Note: the PDK is modified. The flow below ran on ASAP7 with modified .lib files, in which the cells' delays, pin capacitances and power were randomly rescaled. The results are therefore not those of the original ASAP7. The other PDK files (.lef, .gds, wire RC) are unchanged.

===== src/rtl/uart_program_loader_pkg.sv =====
// Shared definitions for the UART program loader: FSM encoding, frame markers
// and memory geometry.
package uart_program_loader_pkg;

    localparam int ROM_DEPTH = 14;
    localparam int ISA_WIDTH = 32;

    localparam logic [7:0] SYNC_BYTE = 8'hA5;
    localparam logic [7:0] TGT_INSTR = 8'h00;
    localparam logic [7:0] TGT_DATA  = 8'h01;

    typedef logic [2:0] state_t;

    localparam state_t ST_IDLE    = 3'd0;
    localparam state_t ST_TARGET  = 3'd1;
    localparam state_t ST_LEN_LO  = 3'd2;
    localparam state_t ST_LEN_HI  = 3'd3;
    localparam state_t ST_PAYLOAD = 3'd4;
    localparam state_t ST_CHECK   = 3'd5;

endpackage


===== src/rtl/uart_program_loader_if.sv =====
// Upload write bus between the loader (master) and the instruction/data
// memories plus hazard unit (slave).
interface uart_program_loader_if #(
    parameter int ROM_DEPTH = 14,
    parameter int ISA_WIDTH = 32
);
    logic                 upg_wen_o;
    logic [ROM_DEPTH:0]   upg_adr_o;
    logic [ISA_WIDTH-1:0] upg_dat_o;
    logic                 upg_done_o;

    modport master (output upg_wen_o, output upg_adr_o, output upg_dat_o, output upg_done_o);
    modport slave  (input  upg_wen_o, input  upg_adr_o, input  upg_dat_o, input  upg_done_o);
endinterface


===== src/rtl/uart_word_assembler.sv =====
// Little-endian byte-to-word packer with running XOR checksum over every
// accepted payload byte.
module uart_word_assembler #(
    parameter int ISA_WIDTH = 32
) (
    input  logic                 clk,
    input  logic                 rst,
    input  logic                 clr_i,
    input  logic                 en_i,
    input  logic [7:0]           byte_i,
    output logic [ISA_WIDTH-1:0] word_o,
    output logic                 ready_o,
    output logic [7:0]           chk_o
);
    localparam int NB = ISA_WIDTH / 8;
    localparam int KW = (NB > 1) ? $clog2(NB) : 1;

    logic [ISA_WIDTH-1:0] word_q, word_d, merged;
    logic [KW-1:0]        k_q, k_d;
    logic [7:0]           chk_q, chk_d;

    // Word including the byte on the input, so the final byte can be
    // written out on the same edge that accepts it.
    always_comb begin
        merged = word_q;
        merged[{k_q, 3'b000} +: 8] = byte_i;
    end

    always_comb begin
        word_d = word_q;
        k_d    = k_q;
        chk_d  = chk_q;
        if (clr_i) begin
            word_d = '0;
            k_d    = '0;
            chk_d  = '0;
        end else if (en_i) begin
            word_d = merged;
            k_d    = k_q + KW'(1);
            chk_d  = chk_q ^ byte_i;
        end
    end

    always_ff @(posedge clk) begin
        if (rst) begin
            word_q <= '0;
            k_q    <= '0;
            chk_q  <= '0;
        end else begin
            word_q <= word_d;
            k_q    <= k_d;
            chk_q  <= chk_d;
        end
    end

    assign word_o  = merged;
    assign ready_o = en_i && (k_q == KW'(NB - 1));
    assign chk_o   = chk_q;

endmodule


===== src/rtl/uart_program_loader.sv =====
// Parses SYNC/TARGET/LEN/payload/CHK upload frames from the UART byte stream
// and writes assembled words into instruction or data memory.
module uart_program_loader #(
    parameter int         ROM_DEPTH      = uart_program_loader_pkg::ROM_DEPTH,
    parameter int         ISA_WIDTH      = uart_program_loader_pkg::ISA_WIDTH,
    parameter logic [7:0] SYNC_BYTE      = uart_program_loader_pkg::SYNC_BYTE,
    parameter int         TIMEOUT_CYCLES = 1_000_000
) (
    input  logic                  clk,
    input  logic                  rst,
    input  logic                  rx_valid,
    input  logic [7:0]            rx_byte,
    input  logic                  upload_en,
    uart_program_loader_if.master upg,
    output logic                  busy_o,
    output logic                  error_o
);
    import uart_program_loader_pkg::*;

    localparam int TW = $clog2(TIMEOUT_CYCLES + 1);

    state_t               state_q, state_d;
    logic                 tgt_q, tgt_d;
    logic [7:0]           len_lo_q, len_lo_d;
    logic [15:0]          len_q, len_d;
    logic [ROM_DEPTH-1:0] idx_q, idx_d;
    logic [TW-1:0]        tmo_q, tmo_d;
    logic                 wen_q, wen_d, done_q, done_d, err_q, err_d;
    logic [ROM_DEPTH:0]   adr_q, adr_d;
    logic [ISA_WIDTH-1:0] dat_q, dat_d;

    logic                 abort, fail, done_ev, sync_acc, byte_ok;
    logic                 len_bad, last_word, asm_en, word_ready;
    logic [15:0]          len_rx;
    logic [ISA_WIDTH-1:0] word_full;
    logic [7:0]           chk;

    // A byte arriving in the expiry cycle keeps the frame alive.
    always_comb begin
        abort = 1'b0;
        if (state_q != ST_IDLE)
            abort = !upload_en || (!rx_valid && (tmo_q == TW'(TIMEOUT_CYCLES - 1)));
    end

    assign byte_ok   = rx_valid && !abort;
    assign sync_acc  = (state_q == ST_IDLE) && rx_valid && upload_en && (rx_byte == SYNC_BYTE);
    assign len_rx    = {rx_byte, len_lo_q};
    assign len_bad   = (len_rx == 16'd0) || (32'(len_rx) > (32'd1 << ROM_DEPTH));
    assign last_word = (32'(idx_q) == 32'(len_q) - 32'd1);
    assign asm_en    = byte_ok && (state_q == ST_PAYLOAD);

    uart_word_assembler #(.ISA_WIDTH(ISA_WIDTH)) u_asm (
        .clk     (clk),
        .rst     (rst),
        .clr_i   (sync_acc),
        .en_i    (asm_en),
        .byte_i  (rx_byte),
        .word_o  (word_full),
        .ready_o (word_ready),
        .chk_o   (chk)
    );

    always_ff @(posedge clk) begin
        if (rst) state_q <= ST_IDLE;
        else     state_q <= state_d;
    end

    always_comb begin
        state_d = state_q;
        fail    = 1'b0;
        done_ev = 1'b0;
        if (abort) begin
            state_d = ST_IDLE;
            fail    = 1'b1;
        end else if (rx_valid) begin
            case (state_q)
                ST_IDLE:    if (sync_acc) state_d = ST_TARGET;
                ST_TARGET: begin
                    if (rx_byte == TGT_INSTR || rx_byte == TGT_DATA) state_d = ST_LEN_LO;
                    else begin state_d = ST_IDLE; fail = 1'b1; end
                end
                ST_LEN_LO:  state_d = ST_LEN_HI;
                ST_LEN_HI: begin
                    if (len_bad) begin state_d = ST_IDLE; fail = 1'b1; end
                    else state_d = ST_PAYLOAD;
                end
                ST_PAYLOAD: if (word_ready && last_word) state_d = ST_CHECK;
                ST_CHECK: begin
                    state_d = ST_IDLE;
                    if (rx_byte == chk) done_ev = 1'b1;
                    else fail = 1'b1;
                end
                default:    state_d = ST_IDLE;
            endcase
        end
    end

    always_comb begin
        wen_d    = word_ready;
        adr_d    = adr_q;
        dat_d    = dat_q;
        idx_d    = idx_q;
        tgt_d    = tgt_q;
        len_lo_d = len_lo_q;
        len_d    = len_q;
        if (word_ready) begin
            adr_d = {tgt_q, idx_q};
            dat_d = word_full;
            idx_d = idx_q + ROM_DEPTH'(1);
        end
        if (sync_acc) idx_d = '0;
        if (byte_ok && state_q == ST_TARGET) tgt_d    = rx_byte[0];
        if (byte_ok && state_q == ST_LEN_LO) len_lo_d = rx_byte;
        if (byte_ok && state_q == ST_LEN_HI) len_d    = len_rx;
        tmo_d  = (rx_valid || state_q == ST_IDLE) ? '0 : tmo_q + TW'(1);
        done_d = done_ev;
        err_d  = fail ? 1'b1 : (sync_acc ? 1'b0 : err_q);
    end

    always_ff @(posedge clk) begin
        if (rst) begin
            tgt_q    <= 1'b0;
            len_lo_q <= '0;
            len_q    <= '0;
            idx_q    <= '0;
            tmo_q    <= '0;
            wen_q    <= 1'b0;
            adr_q    <= '0;
            dat_q    <= '0;
            done_q   <= 1'b0;
            err_q    <= 1'b0;
        end else begin
            tgt_q    <= tgt_d;
            len_lo_q <= len_lo_d;
            len_q    <= len_d;
            idx_q    <= idx_d;
            tmo_q    <= tmo_d;
            wen_q    <= wen_d;
            adr_q    <= adr_d;
            dat_q    <= dat_d;
            done_q   <= done_d;
            err_q    <= err_d;
        end
    end

    assign upg.upg_wen_o  = wen_q;
    assign upg.upg_adr_o  = adr_q;
    assign upg.upg_dat_o  = dat_q;
    assign upg.upg_done_o = done_q;
    assign busy_o         = (state_q != ST_IDLE);
    assign error_o        = err_q;

endmodule


===== src/flat_wrapper.sv =====
// flat-port wrapper written by rule: the top's interface ports become plain ports
module uart_program_loader_flat import uart_program_loader_pkg::*;
#(
    parameter int         ROM_DEPTH      = uart_program_loader_pkg::ROM_DEPTH,
    parameter int         ISA_WIDTH      = uart_program_loader_pkg::ISA_WIDTH,
    parameter logic [7:0] SYNC_BYTE      = uart_program_loader_pkg::SYNC_BYTE,
    parameter int         TIMEOUT_CYCLES = 1_000_000
)
  (clk, rst, rx_valid, rx_byte, upload_en, busy_o, error_o, upg_upg_wen_o, upg_upg_adr_o, upg_upg_dat_o, upg_upg_done_o);
  uart_program_loader_if #(.ROM_DEPTH(ROM_DEPTH), .ISA_WIDTH(ISA_WIDTH)) upg_i ();
  input  logic clk;
  input  logic rst;
  input  logic rx_valid;
  input  logic [7:0] rx_byte;
  input  logic upload_en;
  output logic busy_o;
  output logic error_o;
  output wire logic [$bits(upg_i.upg_wen_o)-1:0] upg_upg_wen_o;
  output wire logic [$bits(upg_i.upg_adr_o)-1:0] upg_upg_adr_o;
  output wire logic [$bits(upg_i.upg_dat_o)-1:0] upg_upg_dat_o;
  output wire logic [$bits(upg_i.upg_done_o)-1:0] upg_upg_done_o;
  assign upg_upg_wen_o = upg_i.upg_wen_o;
  assign upg_upg_adr_o = upg_i.upg_adr_o;
  assign upg_upg_dat_o = upg_i.upg_dat_o;
  assign upg_upg_done_o = upg_i.upg_done_o;
  uart_program_loader #(.ROM_DEPTH(ROM_DEPTH), .ISA_WIDTH(ISA_WIDTH), .SYNC_BYTE(SYNC_BYTE), .TIMEOUT_CYCLES(TIMEOUT_CYCLES)) u_core (.clk(clk), .rst(rst), .rx_valid(rx_valid), .rx_byte(rx_byte), .upload_en(upload_en), .upg(upg_i), .busy_o(busy_o), .error_o(error_o));
endmodule

===== config.mk =====
export PLATFORM = asap7
export DESIGN_NAME = uart_program_loader_flat
export DESIGN_NICKNAME = d
export VERILOG_FILES = /design/src/rtl/uart_program_loader_pkg.sv /design/src/rtl/uart_program_loader_if.sv /design/src/rtl/uart_word_assembler.sv /design/src/rtl/uart_program_loader.sv /design/src/flat_wrapper.sv
export SDC_FILE = /design/constraint.sdc
export NUM_CORES = 1
export LEC_CHECK = 0
export BC_NLDM_LIB_FILES = /design/modified/asap7sc7p5t_AO_RVT_FF_nldm_211120.lib /design/modified/asap7sc7p5t_INVBUF_RVT_FF_nldm_220122.lib /design/modified/asap7sc7p5t_OA_RVT_FF_nldm_211120.lib /design/modified/asap7sc7p5t_SIMPLE_RVT_FF_nldm_211120.lib /design/modified/asap7sc7p5t_SEQ_RVT_FF_nldm_220123.lib
export BUFFER_PORTS_ARGS = -buffer_cell BUFx4_ASAP7_75t_R
export CELL_PAD_IN_SITES_DETAIL_PLACEMENT = 1
export CELL_PAD_IN_SITES_GLOBAL_PLACEMENT = 1
export CORE_AREA = 1 1 19.5 14.2
export CORNER = BC
export DETAILED_ROUTE_END_ITERATION = 10
export DIE_AREA = 0 0 20.5 15.2
export PLACE_DENSITY = 0.83
export SKIP_CTS_REPAIR_TIMING = 1
export SYNTH_ARGS = -nofsm -noshare
export SYNTH_HDL_FRONTEND = slang
export SYNTH_HIERARCHICAL = 1
export SYNTH_MINIMUM_KEEP_SIZE = 0
export SYNTH_SLANG_ARGS = --single-unit

===== constraint.sdc =====
# times in ps, capacitances in fF
create_clock -name clk -period 770 [get_ports clk]
set_clock_uncertainty 20 [all_clocks]
set_input_delay 154 -clock clk [delete_from_list [all_inputs] [get_ports clk]]
set_output_delay 154 -clock clk [all_outputs]
set_load 5 [all_outputs]

===== asap7_excerpts/config.mk =====
# Excerpt of asap7/config.mk
# A value set with ?= is a default, which the design's own settings replace.
export DONT_USE_CELLS          = *x1p*_ASAP7* *xp*_ASAP7*
export DONT_USE_CELLS          += SDF* ICG*
export MIN_ROUTING_LAYER       ?= M2
export MIN_CLK_ROUTING_LAYER   ?= M4
export MAX_ROUTING_LAYER       ?= M7

===== asap7_excerpts/tech.lef =====
# Excerpt of asap7/lef/asap7_tech_1x_201209.lef
LAYER M2
  TYPE ROUTING ;
  DIRECTION HORIZONTAL ;
  WIDTH 0.018 ;
  PITCH 0.045 0.036 ;
END M2
LAYER M3
  TYPE ROUTING ;
  DIRECTION VERTICAL ;
  PITCH 0.036 ;
  WIDTH 0.018 ;
END M3
LAYER M4
  TYPE ROUTING ;
  DIRECTION HORIZONTAL ;
  PITCH 0.048 ;
  WIDTH 0.024 ;
END M4
LAYER M5
  TYPE ROUTING ;
  DIRECTION VERTICAL ;
  PITCH 0.048 ;
  WIDTH 0.024 ;
END M5
LAYER M6
  TYPE ROUTING ;
  DIRECTION HORIZONTAL ;
  PITCH 0.064 ;
  WIDTH 0.032 ;
END M6
LAYER M7
  TYPE ROUTING ;
  DIRECTION VERTICAL ;
  PITCH 0.064 ;
  WIDTH 0.032 ;
  TYPE ROUTING ;
  DIRECTION VERTICAL ;
END M7
# Excerpt of asap7/lef/asap7sc7p5t_28_R_1x_220121a.lef
SITE asap7sc7p5t
  CLASS CORE ;
  SIZE 0.054 BY 0.270 ;
END asap7sc7p5t

===== asap7_excerpts/setRC.tcl =====
# Excerpt of asap7/setRC.tcl
# Resistance in kohm and capacitance in fF, per um of wire. Final timing uses extracted values instead.
set_layer_rc -layer M2 -resistance 4.62311E-02 -capacitance 1.84542E-01
set_layer_rc -layer M3 -resistance 3.63251E-02 -capacitance 1.53955E-01
set_layer_rc -layer M4 -resistance 2.03083E-02 -capacitance 1.89434E-01
set_layer_rc -layer M5 -resistance 1.93005E-02 -capacitance 1.71593E-01
set_layer_rc -layer M6 -resistance 1.18619E-02 -capacitance 1.76146E-01
set_layer_rc -layer M7 -resistance 1.25311E-02 -capacitance 1.47030E-01
set_wire_rc -signal -resistance 3.23151E-02 -capacitance 1.73323E-01
set_wire_rc -clock -resistance 5.13971E-02 -capacitance 1.44549E-01

===== asap7_excerpts/modified/cells.lib =====
/* Modified .lib (not the original ASAP7 values) */
/* Excerpt of the modified library that the flow read. It holds, for a selection of cell families,
   the type with the most instances after synthesis of the first run. Some cells of the worst setup
   path after synthesis of the first run are included. Delay tables are given for some arcs of that
   path, cut to the rows and columns near its slews and loads. Further tables are examples, with
   their first few index points only. All files have the units and conditions of the first. Other
   cells, attributes and tables are omitted. */
/* /design/modified/asap7sc7p5t_AO_RVT_FF_nldm_211120.lib (modified) */
library (asap7sc7p5t_AO_RVT_FF_nldm_211120) {
  delay_model : table_lookup;
  capacitive_load_unit (1,ff);
  leakage_power_unit : "1pW";
  time_unit : "1ps";
  voltage_unit : "1V";
  input_threshold_pct_fall : 50;
  input_threshold_pct_rise : 50;
  nom_voltage : 0.77;
  output_threshold_pct_fall : 50;
  output_threshold_pct_rise : 50;
  slew_lower_threshold_pct_fall : 10;
  slew_lower_threshold_pct_rise : 10;
  slew_upper_threshold_pct_fall : 90;
  slew_upper_threshold_pct_rise : 90;
  lu_table_template (delay_template_7x7_x1) {
    variable_1 : input_net_transition;
    variable_2 : total_output_net_capacitance;
  }
  cell (AO21x1_ASAP7_75t_R) {
    area : 0.08748;
    leakage_power () {
      value : 137.785;
    }
    pin (Y) {
      direction : output;
      function : "(A1 * A2) + (B)";
      max_capacitance : 46.08;
    }
    pin (A1) {
      direction : input;
      capacitance : 0.558007;
    }
    pin (A2) {
      direction : input;
      capacitance : 0.570756;
    }
    pin (B) {
      direction : input;
      capacitance : 0.571017;
    }
  }
  cell (AO31x2_ASAP7_75t_R) {
    area : 0.23328;
    pin (Y) {
      direction : output;
      function : "(A1 * A2 * A3) + (B)";
      max_capacitance : 92.16;
      timing () {
        related_pin : "A2";
        timing_sense : positive_unate;
        timing_type : combinational;
        cell_fall (delay_template_7x7_x1) {
          index_1 ("5, 10");
          index_2 ("1.44, 2.88");
          values ( \
            "16.8587, 19.4989", \
            "18.2698, 20.909" \
          );
        }
      }
    }
    pin (A1) {
      direction : input;
      capacitance : 1.11295;
    }
    pin (A2) {
      direction : input;
      capacitance : 1.0419;
    }
    pin (A3) {
      direction : input;
      capacitance : 1.03284;
    }
    pin (B) {
      direction : input;
      capacitance : 0.896374;
    }
  }
}
/* /design/modified/asap7sc7p5t_INVBUF_RVT_FF_nldm_220122.lib (modified) */
library (asap7sc7p5t_INVBUF_RVT_FF_nldm_211120) {
  lu_table_template (delay_template_7x7_x1) {
    variable_1 : input_net_transition;
    variable_2 : total_output_net_capacitance;
  }
  cell (BUFx2_ASAP7_75t_R) {
    area : 0.0729;
    leakage_power () {
      value : 111.333;
    }
    pin (Y) {
      direction : output;
      function : "A";
      max_capacitance : 92.16;
      timing () {
        related_pin : "A";
        timing_sense : positive_unate;
        timing_type : combinational;
        cell_rise (delay_template_7x7_x1) {
          index_1 ("10, 20");
          index_2 ("2.88, 5.76, 11.52");
          values ( \
            "19.6846, 24.5269, 33.682", \
            "22.8922, 27.7222, 36.8761" \
          );
        }
      }
    }
    pin (A) {
      direction : input;
      capacitance : 0.605894;
    }
  }
  cell (INVx1_ASAP7_75t_R) {
    area : 0.04374;
    leakage_power () {
      value : 32.6162;
    }
    pin (Y) {
      direction : output;
      function : "!A";
      max_capacitance : 46.08;
      timing () {
        related_pin : "A";
        timing_sense : negative_unate;
        timing_type : combinational;
        cell_fall (delay_template_7x7_x1) {
          index_1 ("5, 10, 20");
          index_2 ("0.72, 1.44, 2.88");
          values ( \
            "7.93212, 10.7802, 16.4426", \
            "9.98863, 13.413, 19.2148", \
            "12.576, 17.1707, 24.2665" \
          );
        }
      }
    }
    pin (A) {
      direction : input;
      capacitance : 0.663205;
    }
  }
}
/* /design/modified/asap7sc7p5t_OA_RVT_FF_nldm_211120.lib (modified) */
library (asap7sc7p5t_OA_RVT_FF_nldm_211120) {
  lu_table_template (delay_template_7x7_x1) {
    variable_1 : input_net_transition;
    variable_2 : total_output_net_capacitance;
  }
  power_lut_template (power_template_7x7_x1) {
    variable_1 : input_transition_time;
    variable_2 : total_output_net_capacitance;
  }
  cell (OA211x2_ASAP7_75t_R) {
    area : 0.11664;
    leakage_power () {
      value : 150.522;
    }
    pin (Y) {
      direction : output;
      function : "(A1 * B * C) + (A2 * B * C)";
      max_capacitance : 92.16;
      timing () {
        related_pin : "A1";
        timing_sense : positive_unate;
        timing_type : combinational;
        cell_rise (delay_template_7x7_x1) {
          index_1 ("5, 10");
          index_2 ("1.44, 2.88, 5.76");
          values ( \
            "17.6167, 20.2416, 24.5769", \
            "18.9086, 21.4464, 25.8026" \
          );
        }
      }
      internal_power () {
        related_pin : "C";
        when : "(!A1 * A2 * B)";
        rise_power (power_template_7x7_x1) {
          index_1 ("5, 10");
          index_2 ("1.44, 2.88, 5.76");
          values ( \
            "0.176566, 0.181182, 0.188286", \
            "0.174928, 0.179388, 0.186554" \
          );
        }
      }
    }
    pin (A1) {
      direction : input;
      capacitance : 0.600694;
    }
    pin (A2) {
      direction : input;
      capacitance : 0.633165;
    }
    pin (B) {
      direction : input;
      capacitance : 0.485089;
    }
    pin (C) {
      direction : input;
      capacitance : 0.49646;
    }
  }
}
/* /design/modified/asap7sc7p5t_SIMPLE_RVT_FF_nldm_211120.lib (modified) */
library (asap7sc7p5t_SIMPLE_RVT_FF_nldm_250407) {
  lu_table_template (delay_template_7x7) {
    variable_1 : input_net_transition;
    variable_2 : total_output_net_capacitance;
  }
  power_lut_template (power_template_7x7) {
    variable_1 : input_transition_time;
    variable_2 : total_output_net_capacitance;
  }
  cell (AND3x1_ASAP7_75t_R) {
    area : 0.08748;
    cell_leakage_power : 94.1442;
    leakage_power () {
      value : 94.1442;
    }
    pin (Y) {
      direction : output;
      function : "(A * B * C)";
      max_capacitance : 46.08;
    }
    pin (A) {
      direction : input;
      capacitance : 0.816653;
    }
    pin (B) {
      direction : input;
      capacitance : 0.765559;
    }
    pin (C) {
      direction : input;
      capacitance : 0.806771;
    }
  }
  cell (AND5x1_ASAP7_75t_R) {
    area : 0.11664;
    pin (Y) {
      direction : output;
      function : "(A * B * C * D * E)";
      max_capacitance : 368.64;
      timing () {
        related_pin : "C";
        timing_sense : positive_unate;
        timing_type : combinational;
        cell_fall (delay_template_7x7) {
          index_1 ("20, 40");
          index_2 ("5.76, 11.52");
          values ( \
            "31.7015, 44.8431", \
            "36.911, 50.0627" \
          );
        }
      }
    }
    pin (A) {
      direction : input;
      capacitance : 0.707226;
    }
    pin (B) {
      direction : input;
      capacitance : 0.651299;
    }
    pin (C) {
      direction : input;
      capacitance : 0.649533;
    }
    pin (D) {
      direction : input;
      capacitance : 0.64913;
    }
    pin (E) {
      direction : input;
      capacitance : 0.700506;
    }
  }
  cell (NAND2x1_ASAP7_75t_R) {
    area : 0.08748;
    cell_leakage_power : 72.2926;
    leakage_power () {
      value : 72.2926;
    }
    pin (Y) {
      direction : output;
      function : "(!A) + (!B)";
      max_capacitance : 46.08;
      internal_power () {
        related_pin : "B";
        rise_power (power_template_7x7) {
          index_1 ("5, 10, 20");
          index_2 ("0.72, 1.44");
          values ( \
            "0.199424, 0.218035", \
            "0.181886, 0.198033", \
            "0.175686, 0.185346" \
          );
        }
      }
    }
    pin (A) {
      direction : input;
      capacitance : 1.28399;
    }
    pin (B) {
      direction : input;
      capacitance : 1.28585;
    }
  }
  cell (NAND2x2_ASAP7_75t_R) {
    area : 0.1458;
    pin (Y) {
      direction : output;
      function : "(!A) + (!B)";
      max_capacitance : 92.16;
      timing () {
        related_pin : "A";
        timing_sense : negative_unate;
        timing_type : combinational;
        cell_fall (delay_template_7x7) {
          index_1 ("20, 40");
          index_2 ("5.76, 11.52");
          values ( \
            "19.1223, 28.1635", \
            "22.8414, 33.1625" \
          );
        }
      }
    }
    pin (A) {
      direction : input;
      capacitance : 2.49792;
    }
    pin (B) {
      direction : input;
      capacitance : 2.64389;
    }
  }
  cell (NOR2x1_ASAP7_75t_R) {
    area : 0.08748;
    cell_leakage_power : 40.3682;
    leakage_power () {
      value : 40.3682;
    }
    pin (Y) {
      direction : output;
      function : "(!A * !B)";
      max_capacitance : 46.08;
      timing () {
        related_pin : "A";
        timing_sense : negative_unate;
        timing_type : combinational;
        cell_rise (delay_template_7x7) {
          index_1 ("5, 10, 20");
          index_2 ("0.72, 1.44, 2.88");
          values ( \
            "7.75681, 9.91643, 14.1404", \
            "9.1501, 11.3786, 15.6237", \
            "10.9451, 13.6021, 18.3191" \
          );
        }
      }
    }
    pin (A) {
      direction : input;
      capacitance : 1.1766;
    }
    pin (B) {
      direction : input;
      capacitance : 1.19253;
    }
  }
  cell (OR3x1_ASAP7_75t_R) {
    area : 0.08748;
    cell_leakage_power : 98.289;
    leakage_power () {
      value : 98.289;
    }
    pin (Y) {
      direction : output;
      function : "(A) + (B) + (C)";
      max_capacitance : 46.08;
      timing () {
        related_pin : "C";
        timing_sense : positive_unate;
        timing_type : combinational;
        cell_fall (delay_template_7x7) {
          index_1 ("20, 40, 80");
          index_2 ("0.72, 1.44, 2.88");
          values ( \
            "24.7921, 27.6273, 32.3562", \
            "27.6238, 30.5526, 35.418", \
            "32.0444, 35.093, 40.1016" \
          );
        }
      }
    }
    pin (A) {
      direction : input;
      capacitance : 0.647158;
    }
    pin (B) {
      direction : input;
      capacitance : 0.607055;
    }
    pin (C) {
      direction : input;
      capacitance : 0.639805;
    }
  }
  cell (XNOR2x2_ASAP7_75t_R) {
    area : 0.16038;
    cell_leakage_power : 143.559;
    leakage_power () {
      value : 143.559;
    }
    pin (Y) {
      direction : output;
      function : "(A * B) + (!A * !B)";
      max_capacitance : 92.16;
    }
    pin (A) {
      direction : input;
      capacitance : 1.21211;
    }
    pin (B) {
      direction : input;
      capacitance : 1.13606;
    }
  }
  cell (XOR2x2_ASAP7_75t_R) {
    area : 0.16038;
    pin (Y) {
      direction : output;
      function : "(A * !B) + (!A * B)";
      max_capacitance : 92.16;
      timing () {
        related_pin : "B";
        timing_sense : non_unate;
        timing_type : combinational;
        cell_rise (delay_template_7x7) {
          index_1 ("5, 10, 20, 40");
          index_2 ("1.44, 2.88, 5.76");
          values ( \
            "23.9939, 26.6382, 31.1634", \
            "25.646, 28.298, 32.8118", \
            "28.6358, 31.2855, 35.8016", \
            "33.1089, 35.7467, 40.257" \
          );
        }
      }
    }
    pin (A) {
      direction : input;
      capacitance : 1.11533;
    }
    pin (B) {
      direction : input;
      capacitance : 1.21155;
    }
  }
}
/* /design/modified/asap7sc7p5t_SEQ_RVT_FF_nldm_220123.lib (modified) */
library (asap7sc7p5t_SEQ_RVT_FF_nldm_220123) {
  lu_table_template (delay_template_7x7) {
    variable_1 : input_net_transition;
    variable_2 : total_output_net_capacitance;
  }
  power_lut_template (passive_power_template_7x1) {
    variable_1 : input_transition_time;
  }
  cell (DFFHQNx1_ASAP7_75t_R) {
    area : 0.2916;
    leakage_power () {
      value : 126.586;
    }
    pin (QN) {
      direction : output;
      function : "IQN";
      max_capacitance : 46.08;
      timing () {
        related_pin : "CLK";
        timing_sense : non_unate;
        timing_type : rising_edge;
        cell_rise (delay_template_7x7) {
          index_1 ("5, 10");
          index_2 ("0.72, 1.44");
          values ( \
            "41.5185, 45.616", \
            "43.4532, 47.5017" \
          );
        }
      }
    }
    pin (CLK) {
      direction : input;
      capacitance : 0.51679;
      internal_power () {
        when : "(!D * !QN)";
        fall_power (passive_power_template_7x1) {
          index_1 ("5, 10, 20");
          values ( \
            "0.656944, 0.651641, 0.646922" \
          );
        }
      }
    }
    pin (D) {
      direction : input;
      capacitance : 0.615136;
    }
    ff (IQN,IQNN) {
      clocked_on : "CLK";
      next_state : "!D";
    }
  }
}

The following results are with the modified .lib, not the original.
Use of the excerpt's cells after synthesis of the first run
{"cell_type": "DFFHQNx1", "count": 154, "total_area_um2": 44.906}
{"cell_type": "NAND2x1", "count": 102, "total_area_um2": 8.923}
{"cell_type": "INVx1", "count": 102, "total_area_um2": 4.461}
{"cell_type": "OA211x2", "count": 81, "total_area_um2": 9.448}
{"cell_type": "AND3x1", "count": 63, "total_area_um2": 5.511}
{"cell_type": "AO21x1", "count": 63, "total_area_um2": 5.511}
{"cell_type": "BUFx2", "count": 49, "total_area_um2": 3.572}
{"cell_type": "NOR2x1", "count": 29, "total_area_um2": 2.537}
{"cell_type": "XNOR2x2", "count": 22, "total_area_um2": 3.528}
{"cell_type": "AND5x1", "count": 18, "total_area_um2": 2.100}
{"cell_type": "OR3x1", "count": 14, "total_area_um2": 1.225}
{"cell_type": "XOR2x2", "count": 13, "total_area_um2": 2.085}
{"cell_type": "NAND2x2", "count": 5, "total_area_um2": 0.729}
{"cell_type": "AO31x2", "count": 2, "total_area_um2": 0.467}
{"cell_type": "other types (25)", "count": 168, "total_area_um2": 18.444}
{"cell_type": "total", "count": 885, "total_area_um2": 113.447}

Slew, load and delay along the worst setup path after synthesis of the first run
OpenSTA, ideal clock, no wires.
{"block": "synth_launch", "path_type": "input -> register", "input_arrival_ps": 154.0}
{"cell_type": "BUFx4f", "arc": "A->Y", "edges": "rise->rise", "in_slew_ps": 0.0, "fanout": 7, "load_fF": 5.69, "arc_delay_ps": 15.5}
{"cell_type": "INVx1", "arc": "A->Y", "edges": "rise->fall", "in_slew_ps": 13.7, "fanout": 3, "load_fF": 2.57, "arc_delay_ps": 19.7}
{"cell_type": "AND5x1", "arc": "C->Y", "edges": "fall->fall", "in_slew_ps": 26.2, "fanout": 1, "load_fF": 1.04, "arc_delay_ps": 22.5}
{"cell_type": "AO31x2", "arc": "A2->Y", "edges": "fall->fall", "in_slew_ps": 8.3, "fanout": 2, "load_fF": 1.70, "arc_delay_ps": 18.3}
{"cell_type": "AOI21x1", "arc": "A2->Y", "edges": "fall->rise", "in_slew_ps": 9.0, "fanout": 7, "load_fF": 8.31, "arc_delay_ps": 33.5}
{"cell_type": "AND4x1", "arc": "D->Y", "edges": "rise->rise", "in_slew_ps": 71.0, "fanout": 2, "load_fF": 1.54, "arc_delay_ps": 29.0}
{"cell_type": "BUFx3", "arc": "A->Y", "edges": "rise->rise", "in_slew_ps": 15.8, "fanout": 10, "load_fF": 10.30, "arc_delay_ps": 27.6}
{"cell_type": "NAND2x2", "arc": "A->Y", "edges": "rise->fall", "in_slew_ps": 27.9, "fanout": 10, "load_fF": 5.88, "arc_delay_ps": 20.8}
{"cell_type": "INVx1", "arc": "A->Y", "edges": "fall->rise", "in_slew_ps": 31.3, "fanout": 1, "load_fF": 0.61, "arc_delay_ps": 16.5}
{"cell_type": "BUFx2", "arc": "A->Y", "edges": "rise->rise", "in_slew_ps": 19.5, "fanout": 6, "load_fF": 5.67, "arc_delay_ps": 27.4}
{"cell_type": "INVx2", "arc": "A->Y", "edges": "rise->fall", "in_slew_ps": 23.5, "fanout": 5, "load_fF": 3.06, "arc_delay_ps": 17.9}
{"cell_type": "OR5x1", "arc": "A->Y", "edges": "fall->fall", "in_slew_ps": 21.8, "fanout": 1, "load_fF": 0.73, "arc_delay_ps": 32.0}
{"cell_type": "BUFx3", "arc": "A->Y", "edges": "fall->fall", "in_slew_ps": 13.2, "fanout": 7, "load_fF": 5.69, "arc_delay_ps": 22.5}
{"cell_type": "OR5x1", "arc": "D->Y", "edges": "fall->fall", "in_slew_ps": 15.0, "fanout": 4, "load_fF": 3.79, "arc_delay_ps": 48.6}
{"cell_type": "OR3x1", "arc": "C->Y", "edges": "fall->fall", "in_slew_ps": 30.2, "fanout": 3, "load_fF": 2.60, "arc_delay_ps": 33.0}
{"cell_type": "OR2x2", "arc": "B->Y", "edges": "fall->fall", "in_slew_ps": 20.5, "fanout": 2, "load_fF": 1.96, "arc_delay_ps": 24.1}
{"cell_type": "XOR2x2", "arc": "B->Y", "edges": "fall->rise", "in_slew_ps": 11.1, "fanout": 1, "load_fF": 0.72, "arc_delay_ps": 24.6}
{"cell_type": "AND2x2", "arc": "B->Y", "edges": "rise->rise", "in_slew_ps": 7.3, "fanout": 1, "load_fF": 0.62, "arc_delay_ps": 13.5}
{"block": "synth_path_end", "t_arrival_ps": 601.2, "required_time_ps": 731.5, "path_slack_ps": 130.3}

The following results are with the modified .lib, not the original.
==> results.py, run 1 <==
metrics = {
    "outcome": {
        "status": "finished, final reports clean",
    },
    "worst_setup_path": {
        "start_kind": "primary input",
        "critPathMaxFanout": 21,
        "critPathKind": "in2reg",
        "cp-end-kind": "register",
        "cp.required_ps": 812,
        "crit_arrival_ps": 639,
    },
    "place": {
        "place.port_buffers": 62,
        "dpl.cell_count": 977,
        "dpl-instance-area_um2": 117,
        "place_congestion": 0.546,
        "dpl.hpwl_um": 1440,
    },
    "global_route": {
        "overflow": 0,
        "grt_usage_pct": 8.37,
        "grt_max_degree": 74,
        "grt_pass1_vias": 7100,
        "grt_pass1_wl_um": 3390,
    },
    "sta": {
        "timing.fmax_ghz": 1.67,
        "final-max-slew-violation-count": 0,
        "finalCriticalPeriod_ps": 598,
        "rsz0062_at_grt": "no",
        "worst_slew_pin_slew_ps": 251,
        "hold_viol": 0,
        "finalSetupViolations": 0,
        "fin_tns_setup_ps": 0,
        "slew-limit-headroom_pct": 21.6,
        "period_share_pct": 77.6,
    },
    "cells_and_area": {
        "mostFrequentLayoutCells": "DFFHQNx1 (154), NAND2x1 (102), INVx1 (100)",
        "n_fill_cell": 1624,
        "stdcell_count": 1009,
        "stdcell_area_um2": 123,
        "nets": 912,
        "drive_above_1_share_pct": 33.7,
        "area_delta_synth_final_pct": 8.34,
        "antenna_cells": 0,
        "final_common_cell": "DFFHQNx1",
    },
    "yosys": {
        "synth_nets": 897,
        "ys.warnings.count": 34,
        "netlist_area_um2": 113,
        "syn_inst": 885,
        "ys_seq_elements": 154,
        "synth.distinct_cells": 39,
        "ys_seq_area_share_pct": 39.6,
        "syn_avg_cell_area_um2": 0.128,
    },
    "drt": {
        "avgRoutedWirePerCell_um": 2.09,
        "via_per_inst": 7.46,
        "drtIter0Drc": 226,
        "ant_nets": 0,
        "first_pass_iters": 4,
        "num_vias": 7532,
        "drc_errors": 0,
        "wl_um": 2110,
    },
    "clocking": {
        "cts_max_level": 4,
        "clk_latency_ps": 76,
        "clk_pin_slew_ps": 14,
        "cts_tree": "built",
        "clock_path_buffers": 2,
        "cts_buffers": 17,
        "cts-root-buf": "BUFx4",
        "cts.sinks": 154,
    },
    "floorplanning": {
        "fp.coreArea_um2": 239,
        "start_util_pct": 47.4,
        "fp-row-count": 48,
        "die_area_um2": 312,
        "ios": 63,
        "die-height_um": 15.2,
        "die_w_um": 20.5,
    },
    "worst_hold_path": {
        "hold_class": "reg2reg",
    },
    "pwr": {
        "peakVddDrop_mv": 1.59,
        "power_density_nw_per_um2": 4580,
        "p_leak_nw": 98.6,
    },
    "flow_run": {
        "maxCapViolCount": 0,
    },
}
[critical path, stage by stage]
cell and delay, ps:
BUFx4 23, INVx1 23, AND5x1 24, AO31x2 18
AOI21x1 36, AND4x1 36, NAND2x2 24, INVx2 34
INVx4 42, OR5x1 62, OR5x1 55, OR3x1 35
OR2x2 25, XOR2x2 25, AND2x2 14
[sequential cells by signal, indices dropped and copies added, names as in the netlist]
signal / flops
u_core/u_asm/word_q: 32
u_core/upg.upg_dat_o: 32
u_core/tmo_q: 20
u_core/len_q: 16
u_core/upg.upg_adr_o: 15
u_core/idx_q: 14
u_core/len_lo_q: 8
u_core/u_asm/chk_o: 8
u_core/state_q: 3
u_core/u_asm/k_q: 2
u_core/error_o: 1
u_core/tgt_q: 1
u_core/upg.upg_done_o: 1
u_core/upg.upg_wen_o: 1
[report_power, final]
part | switching (mW) | internal [mW] | total (mW)
clock | 0.128 | 0.132 | 0.260
sequential | 0.00189 | 0.273 | 0.275
combinational | 0.0196 | 0.00901 | 0.0287
[path summary, 6_finish.rpt]
kind | startpoint | slack, ps | end | cells past startpoint
max reg2reg | u_core/state_q[2]$_SDFFE_PP0P_ | 194 | u_core/idx_q[13]$_SDFFE_PP0P_ | 13
min | u_core/tmo_q[2]$_SDFF_PP0_ | 35 | u_core/tmo_q[2]$_SDFF_PP0_ | 2
max | rx_valid | 172 | u_core/idx_q[13]$_SDFFE_PP0P_ | 15
min reg2reg | u_core/tmo_q[2]$_SDFF_PP0_ | 35 | u_core/tmo_q[2]$_SDFF_PP0_ | 2
[cell usage after synthesis (all sizes together)]
| library cell | instances | area [µm²] |
|---|---|---|
| OR3 | 17 | 1.56 |
| AND3 | 63 | 5.51 |
| OA31 | 1 | 0.219 |
| OAI21 | 9 | 1.05 |
| OR2 | 10 | 0.991 |
| AO31 | 2 | 0.467 |
| AO21 | 65 | 5.72 |
| BUF | 72 | 6.02 |
| XOR2 | 13 | 2.08 |
| OR5 | 5 | 0.612 |
| OA211 | 81 | 9.45 |
| XNOR2 | 23 | 3.70 |
| NAND3 | 1 | 0.160 |
| NAND2 | 107 | 9.65 |
| DFFHQN | 154 | 44.9 |
| INV | 104 | 4.59 |
| AOI21 | 12 | 1.40 |
| NOR3 | 11 | 1.76 |
| AND2 | 32 | 2.86 |
| AND5 | 18 | 2.10 |
| OA21 | 29 | 2.96 |
| NOR2 | 31 | 2.83 |
| AOI211 | 4 | 0.700 |
| AND4 | 21 | 2.14 |
[metrics by stage]
| stage | utilization (%) | setup WS, ps | hold slack (ps) | power, mW |
|---|---|---|---|---|
| after floorplan | - | 130 | 32.0 | 0.307 |
| after global placement | 48.9 | 102 | 34.3 | 0.313 |
| after detailed placement | 48.9 | 95.7 | 35.0 | 0.313 |
| after CTS | 51.4 | 179 | 35.4 | 0.566 |
| after global routing | 51.4 | 161 | 37.8 | 0.576 |
| final | 51.4 | 172 | 35.1 | 0.563 |
[kinds of logic (layout without fill, tap and decap cells)]
group,after synthesis,count (layout),synth area share [%]
AND/OR/NAND/NOR,316,316,26.6
AO/OA/AOI/OAI,203,203,19.4
buffers and inverters,176,204,9.36
flip-flops,154,154,39.6
XOR/XNOR,36,36,5.10
[final cells by class]
cell class | count | area (µm²) | share of cell area, %
clock buffer | 22 | 4.42 | 3.59
tap | 96 | 2.80 | 2.28
timing repair buffer | 68 | 6.85 | 5.58
clock inverter | 10 | 1.36 | 1.10
inverter | 104 | 4.65 | 3.78
multi-input combinational | 555 | 57.9 | 47.1
sequential | 154 | 44.9 | 36.5
[routing by layer]
layer | GRT usage, % | routed length [µm]
M2 | 21.9 | 992
M3 | 14.7 | 912
M4 | 2.72 | 163
M5 | 1.80 | 40
M6 | 0 | 0
M7 | 0 | 0
Power figures use the tool's default switching activity.
==> run 2: changes to the inputs <==
--- a/config.mk
+++ b/config.mk
@@ -9,11 +9,11 @@
 export BUFFER_PORTS_ARGS = -buffer_cell BUFx4_ASAP7_75t_R
 export CELL_PAD_IN_SITES_DETAIL_PLACEMENT = 1
 export CELL_PAD_IN_SITES_GLOBAL_PLACEMENT = 1
-export CORE_AREA = 1 1 19.5 14.2
+export CORE_AREA = 1 1 20.3 14.8
 export CORNER = BC
 export DETAILED_ROUTE_END_ITERATION = 10
-export DIE_AREA = 0 0 20.5 15.2
-export PLACE_DENSITY = 0.83
+export DIE_AREA = 0 0 21.3 15.8
+export PLACE_DENSITY = 0.8
 export SKIP_CTS_REPAIR_TIMING = 1
 export SYNTH_ARGS = -nofsm -noshare
 export SYNTH_HDL_FRONTEND = slang
==> constraint.sdc (replaced) <==
# times in ps, capacitances in fF
create_clock -name clk -period 490 [get_ports clk]
set_clock_uncertainty 20 [all_clocks]
set_input_delay 98 -clock clk [delete_from_list [all_inputs] [get_ports clk]]
set_output_delay 98 -clock clk [all_outputs]
set_load 5 [all_outputs]
The following results are with the modified .lib, not the original.
==> run 2 against run 1 <==
Sequential power increased by 57%. First-iteration DRC count decreased by 4.4%. Clock-buffer cell count unchanged. Worst hold slack got worse by 12 ps. Design area increased by 0.88%. Core utilization decreased by 3.6 points. Flip-flop and latch count unchanged. Combinational power increased by 64%. Register-to-register slack got worse by 150 ps. Largest cell class unchanged. Highest routed layer unchanged.
==> results.py, run 2 (synthesis results as in run 1) <==
metrics = {
    "global_route": {
        "overflow": 0,
        "grt_pass1_vias": 7024,
        "grt_pass1_wl_um": 3450,
        "grt_max_degree": 74,
        "grt_usage_pct": 7.87,
    },
    "drt": {
        "ant_nets": 0,
        "first_pass_iters": 4,
        "num_vias": 7524,
        "drtIter0Drc": 216,
        "via_per_inst": 7.37,
        "avgRoutedWirePerCell_um": 2.10,
        "drc_errors": 0,
        "wl_um": 2140,
    },
    "worst_setup_path": {
        "cp-end-kind": "register",
        "critPathMaxFanout": 6,
        "cp_slowest_stage_delay_ps": 63,
        "r2r_slack_ps": 45,
        "crit_top_cell": "OR5x1",
        "r2r_start": "u_core/tmo_q[0]$_SDFF_PP0_",
        "crit_path_cell_trace": "OR5x1, NOR2x1, AO31x2, AOI21x1, AND4x1, NAND2x2, INVx2, INVx5, OR5x1, OR5x1, OR3x1, OR2x2, XOR2x2, AND2x2",
        "crit_cells": 14,
        "cp_num_buf_inv": 2,
        "critPathKind": "reg2reg",
        "crit_family": "simple AND/OR/NAND/NOR gates",
        "crit_path_start": "u_core/tmo_q[0]$_SDFF_PP0_",
        "rr_worst_depth": 14,
        "cp.required_ps": 536,
        "crit_arrival_ps": 490,
        "worstReg2RegEnd": "u_core/idx_q[13]$_SDFFE_PP0P_",
        "start_kind": "register",
        "endpoint": "u_core/idx_q[13]$_SDFFE_PP0P_",
        "critPathSlowestCell": "DFFHQNx1",
    },
    "cells_and_area": {
        "antenna_cells": 0,
        "nets": 921,
        "area_delta_synth_final_pct": 9.29,
        "final_common_cell": "DFFHQNx1",
        "mostFrequentLayoutCells": "DFFHQNx1 (154), NAND2x1 (102), INVx1 (99)",
        "drive_above_1_share_pct": 34.4,
        "stdcell_area_um2": 124,
        "n_fill_cell": 1671,
    },
    "sta": {
        "rsz0062_at_grt": "no",
        "finalSetupViolations": 0,
        "finalCriticalPeriod_ps": 445,
        "final-max-slew-violation-count": 0,
        "slew-limit-headroom_pct": 40.8,
        "hold_viol": 0,
        "timing.fmax_ghz": 2.25,
        "period_share_pct": 90.7,
        "worst_slew_pin_slew_ps": 190,
    },
    "clocking": {
        "cts-root-buf": "BUFx4",
        "clk_pin_slew_ps": 15,
        "cts_tree": "built",
        "cts_buffers": 17,
        "cts_max_level": 4,
        "clock_path_buffers": 2,
        "clk_latency_ps": 77,
        "cts.sinks": 154,
    },
    "pwr": {
        "p_comb_share_pct": 5.3,
        "clock_power_share_pct": 46.4,
        "power_mw": 0.891,
        "power_density_nw_per_um2": 7190,
        "power_switching_mw": 0.240,
        "power_frac_seq_pct": 48.3,
        "internal_power_mw": 0.651,
        "peakVddDrop_mv": 2.93,
        "p_leak_nw": 101,
        "switching_share_pct": 26.9,
    },
    "flow_run": {
        "maxCapViolCount": 0,
    },
    "floorplanning": {
        "fp-row-count": 50,
        "die_w_um": 21.3,
        "die_area_um2": 337,
        "fp.coreArea_um2": 260,
        "start_util_pct": 43.7,
        "die-height_um": 15.8,
        "ios": 63,
    },
    "outcome": {
        "status": "finished, final reports clean",
    },
    "place": {
        "dpl.hpwl_um": 1460,
        "dpl-instance-area_um2": 118,
        "place.port_buffers": 62,
        "place_congestion": 0.577,
    },
    "worst_hold_path": {
        "hold_class": "in2reg",
    },
}
## run 2: metal layers
layer | wire, µm | GRT usage (%) | part of all wire [%]
M6 | 0 | 0 | 0
M3 | 949 | 14.2 | 44
M2 | 996 | 20.2 | 47
M5 | 39 | 1.62 | 1.8
M4 | 153 | 2.60 | 7.2
M7 | 0 | 0 | 0
## run 2: area by class of cell
| class | instances | area, µm² | share of cell area (%) |
|---|---|---|---|
| Multi-Input combinational cell | 555 | 57.9 | 46.7 |
| Sequential cell | 154 | 44.9 | 36.2 |
| Timing Repair Buffer | 77 | 7.76 | 6.26 |
| Inverter | 104 | 4.72 | 3.81 |
| Clock buffer | 22 | 4.42 | 3.56 |
| Tap cell | 100 | 2.92 | 2.35 |
| Clock inverter | 9 | 1.34 | 1.08 |
## run 2: worst min path at each step
stage	cells past startpoint	to	start	slack, ps
6_report	2	u_core/error_o$_SDFFE_PP0P_	rst	23
5_1_grt	2	u_core/error_o$_SDFFE_PP0P_	rst	19
4_1_cts	2	u_core/error_o$_SDFFE_PP0P_	rst	19
3_5_place_dp	2	u_core/tmo_q[2]$_SDFF_PP0_	u_core/tmo_q[2]$_SDFF_PP0_	35
3_3_place_gp	2	u_core/tmo_q[2]$_SDFF_PP0_	u_core/tmo_q[2]$_SDFF_PP0_	34
2_1_floorplan	2	u_core/upg.upg_adr_o[0]$_SDFFE_PP0P_	u_core/upg.upg_adr_o[0]$_SDFFE_PP0P_	32
## run 2: worst reg2reg max path, delay by kind of cell, from the launching register on
kind            cells  stage delay [ps]
flops               1               63
simple gates        9              248
xor+xnor            1               25
buf+inv             2               42
compound gates      2               35
## run 2: power groups by stage
stage               combinational [mW]  sequential (mW)  clock [mW]
floorplan                       0.0379            0.445           0
global placement                0.0468            0.446           0
detailed placement              0.0471            0.446           0
CTS                             0.0473            0.431       0.419
global route                    0.0494            0.430       0.433
finish                          0.0471            0.431       0.413
## run 2: per-stage QoR
stage               hold slack [ps]  util (%)  TNS, ps  setup WS (ps)  std cells
floorplan                      32.0         -    -79.2          -52.0        885
global placement               34.0      45.6        0           18.5        990
finish                         23.1      47.8        0           45.4       1021
detailed placement             35.1      45.6        0           11.0        990
global route                   19.4      47.8        0           31.6       1021
CTS                            19.3      47.8        0           46.5       1021
==> run 3: changes to the inputs <==
--- a/config.mk
+++ b/config.mk
@@ -9,11 +9,11 @@
 export BUFFER_PORTS_ARGS = -buffer_cell BUFx4_ASAP7_75t_R
 export CELL_PAD_IN_SITES_DETAIL_PLACEMENT = 1
 export CELL_PAD_IN_SITES_GLOBAL_PLACEMENT = 1
-export CORE_AREA = 1 1 20.3 14.8
+export CORE_AREA = 1 1 18.8 13.7
 export CORNER = BC
 export DETAILED_ROUTE_END_ITERATION = 10
-export DIE_AREA = 0 0 21.3 15.8
-export PLACE_DENSITY = 0.8
+export DIE_AREA = 0 0 19.8 14.7
+export PLACE_DENSITY_LB_ADDON = 0.12
 export SKIP_CTS_REPAIR_TIMING = 1
 export SYNTH_ARGS = -nofsm -noshare
 export SYNTH_HDL_FRONTEND = slang
==> constraint.sdc (replaced) <==
# times in ps, capacitances in fF
create_clock -name clk -period 520 [get_ports clk]
set_clock_uncertainty 20 [all_clocks]
set_input_delay 104 -clock clk [delete_from_list [all_inputs] [get_ports clk]]
set_output_delay 104 -clock clk [all_outputs]
set_load 5 [all_outputs]
The following results are with the modified .lib, not the original.
==> run 3 against run 2 <==
First-iteration DRC count down 22%. Clock power decreased by 3%. Combinational power shrank 7.6%. Die area shrank 14%. Core utilization rose by 8.1 points. Non-clock buffer count shrank 3. Design area fell by 0.58%. Critical endpoint unchanged. Largest cell class unchanged.
==> results.py, run 3 (synthesis results as in run 1) <==
metrics = {
    "cells_and_area": {
        "mostFrequentLayoutCells": "DFFHQNx1 (154), NAND2x1 (102), INVx1 (99)",
        "antenna_cells": 0,
        "final_common_cell": "DFFHQNx1",
        "area_delta_synth_final_pct": 8.66,
        "n_fill_cell": 1507,
        "multi_input_area_um2": 57.9,
        "drive_above_1_share_pct": 34.2,
        "stdcell_area_um2": 123,
        "final_util_pct": 55.9,
        "nets": 918,
        "regArea_um2": 44.9,
    },
    "drt": {
        "num_vias": 7641,
        "via_per_inst": 7.57,
        "first_pass_iters": 3,
        "ant_nets": 0,
        "drtIter0Drc": 169,
        "drc_errors": 0,
        "wl_um": 2260,
        "avgRoutedWirePerCell_um": 2.24,
    },
    "outcome": {
        "status": "finished, final reports clean",
    },
    "worst_setup_path": {
        "cp_num_buf_inv": 2,
        "crit_path_cell_trace": "OR5x1, NOR2x1, AO31x2, AOI21x1, AND4x1, NAND2x2, INVx2, INVx5, OR5x1, OR5x1, OR3x1, OR2x2, XOR2x2, AND2x2",
        "cp.required_ps": 568,
        "critPathKind": "reg2reg",
        "crit_family": "simple AND/OR/NAND/NOR gates",
        "critPathSlowestCell": "DFFHQNx1",
        "cp_slowest_stage_delay_ps": 63,
        "critPathMaxFanout": 6,
        "r2r_slack_ps": 62,
        "crit_top_cell": "OR5x1",
        "start_kind": "register",
        "cp-end-kind": "register",
        "crit_arrival_ps": 506,
    },
    "sta": {
        "slew-limit-headroom_pct": 37.3,
        "rsz0062_at_grt": "no",
        "finalCriticalPeriod_ps": 458,
        "worst_slew_pin_slew_ps": 201,
        "fin_tns_setup_ps": 0,
        "hold_viol": 0,
        "holdWs_ps": 27.9,
        "worst_slack_ps": 62.5,
        "final-max-slew-violation-count": 0,
        "finalSetupViolations": 0,
        "period_share_pct": 88.0,
        "timing.fmax_ghz": 2.19,
    },
    "clocking": {
        "cts_tree": "built",
        "cts.sinks": 154,
        "clk_pin_slew_ps": 15,
        "clk_latency_ps": 79,
        "cts_buffers": 17,
        "cts-root-buf": "BUFx4",
        "cts_max_level": 4,
        "clock_path_buffers": 2,
    },
    "global_route": {
        "grt_use_m2_pct": 24.4,
        "grt_usage_pct": 9.66,
        "grt_pass1_wl_um": 3600,
        "grt_max_degree": 74,
        "grt.m3_usage_pct": 17.9,
        "grt_use_m4_pct": 2.67,
        "overflow": 0,
        "grt_pass1_vias": 7260,
        "top_usage_layer": "M2",
    },
    "place": {
        "place_congestion": 0.544,
        "place.port_buffers": 62,
        "dpl-instance-area_um2": 118,
        "place_ws_ps": 16.5,
        "dpl.hpwl_um": 1560,
    },
    "pwr": {
        "peakVddDrop_mv": 2.07,
        "power_density_nw_per_um2": 6890,
        "p_leak_nw": 100,
    },
    "flow_run": {
        "maxCapViolCount": 0,
    },
    "floorplanning": {
        "ios": 63,
        "die_w_um": 19.8,
        "die-height_um": 14.7,
        "die_area_um2": 291,
        "fp-row-count": 46,
        "fp.coreArea_um2": 221,
        "start_util_pct": 51.4,
    },
    "worst_hold_path": {
        "hold_class": "in2reg",
    },
}
## run 3: through the flow
step | instances | power, mW
4_1_cts | 1010 | 0.853
2_1_floorplan | 885 | 0.455
3_5_place_dp | 979 | 0.464
3_3_place_gp | 979 | 0.464
5_1_grt | 1010 | 0.868
6_report | 1010 | 0.849
## run 3: path summary, 6_finish.rpt
check                             start                             to  cells past startpoint
max          u_core/tmo_q[0]$_SDFF_PP0_  u_core/idx_q[13]$_SDFFE_PP0P_                     14
min                                 rst    u_core/error_o$_SDFFE_PP0P_                      2
max reg2reg  u_core/tmo_q[0]$_SDFF_PP0_  u_core/idx_q[13]$_SDFFE_PP0P_                     14
min reg2reg  u_core/tmo_q[2]$_SDFF_PP0_     u_core/tmo_q[2]$_SDFF_PP0_                      2
## run 3: cell type report
| type | count | share of cell area, % |
|---|---|---|
| clock inverters | 6 | 0.473 |
| multi-input cells | 555 | 47.0 |
| flip-flops and latches | 154 | 36.4 |
| well taps | 92 | 2.18 |
| inverters | 104 | 3.83 |
| repair buffers | 74 | 6.08 |
| clock buffers | 25 | 4.02 |
## run 3: metal layers
metal / vias to the layer above / routed length (µm)
M6: 0 / 0
M4: 46 / 163
M7: - / 0
M3: 324 / 1030
M5: 0 / 41
M2: 4248 / 1030
M1: 3023 / -
## run 3: worst register-to-register path: stages, from the launching register on
cell,delay (ps)
DFFHQNx1,63
OR5x1,38
NOR2x1,19
AO31x2,21
AOI21x1,14
AND4x1,36
NAND2x2,17
INVx2,29
INVx5,13
OR5x1,34
OR5x1,45
OR3x1,37
OR2x2,25
XOR2x2,25
AND2x2,14
## run 3: power by group
part	switching [mW]	total, mW	internal [mW]
clock	0.185	0.399	0.213
sequential	0.00282	0.407	0.404
combinational	0.0297	0.0435	0.0138
total	0.218	0.849	0.631
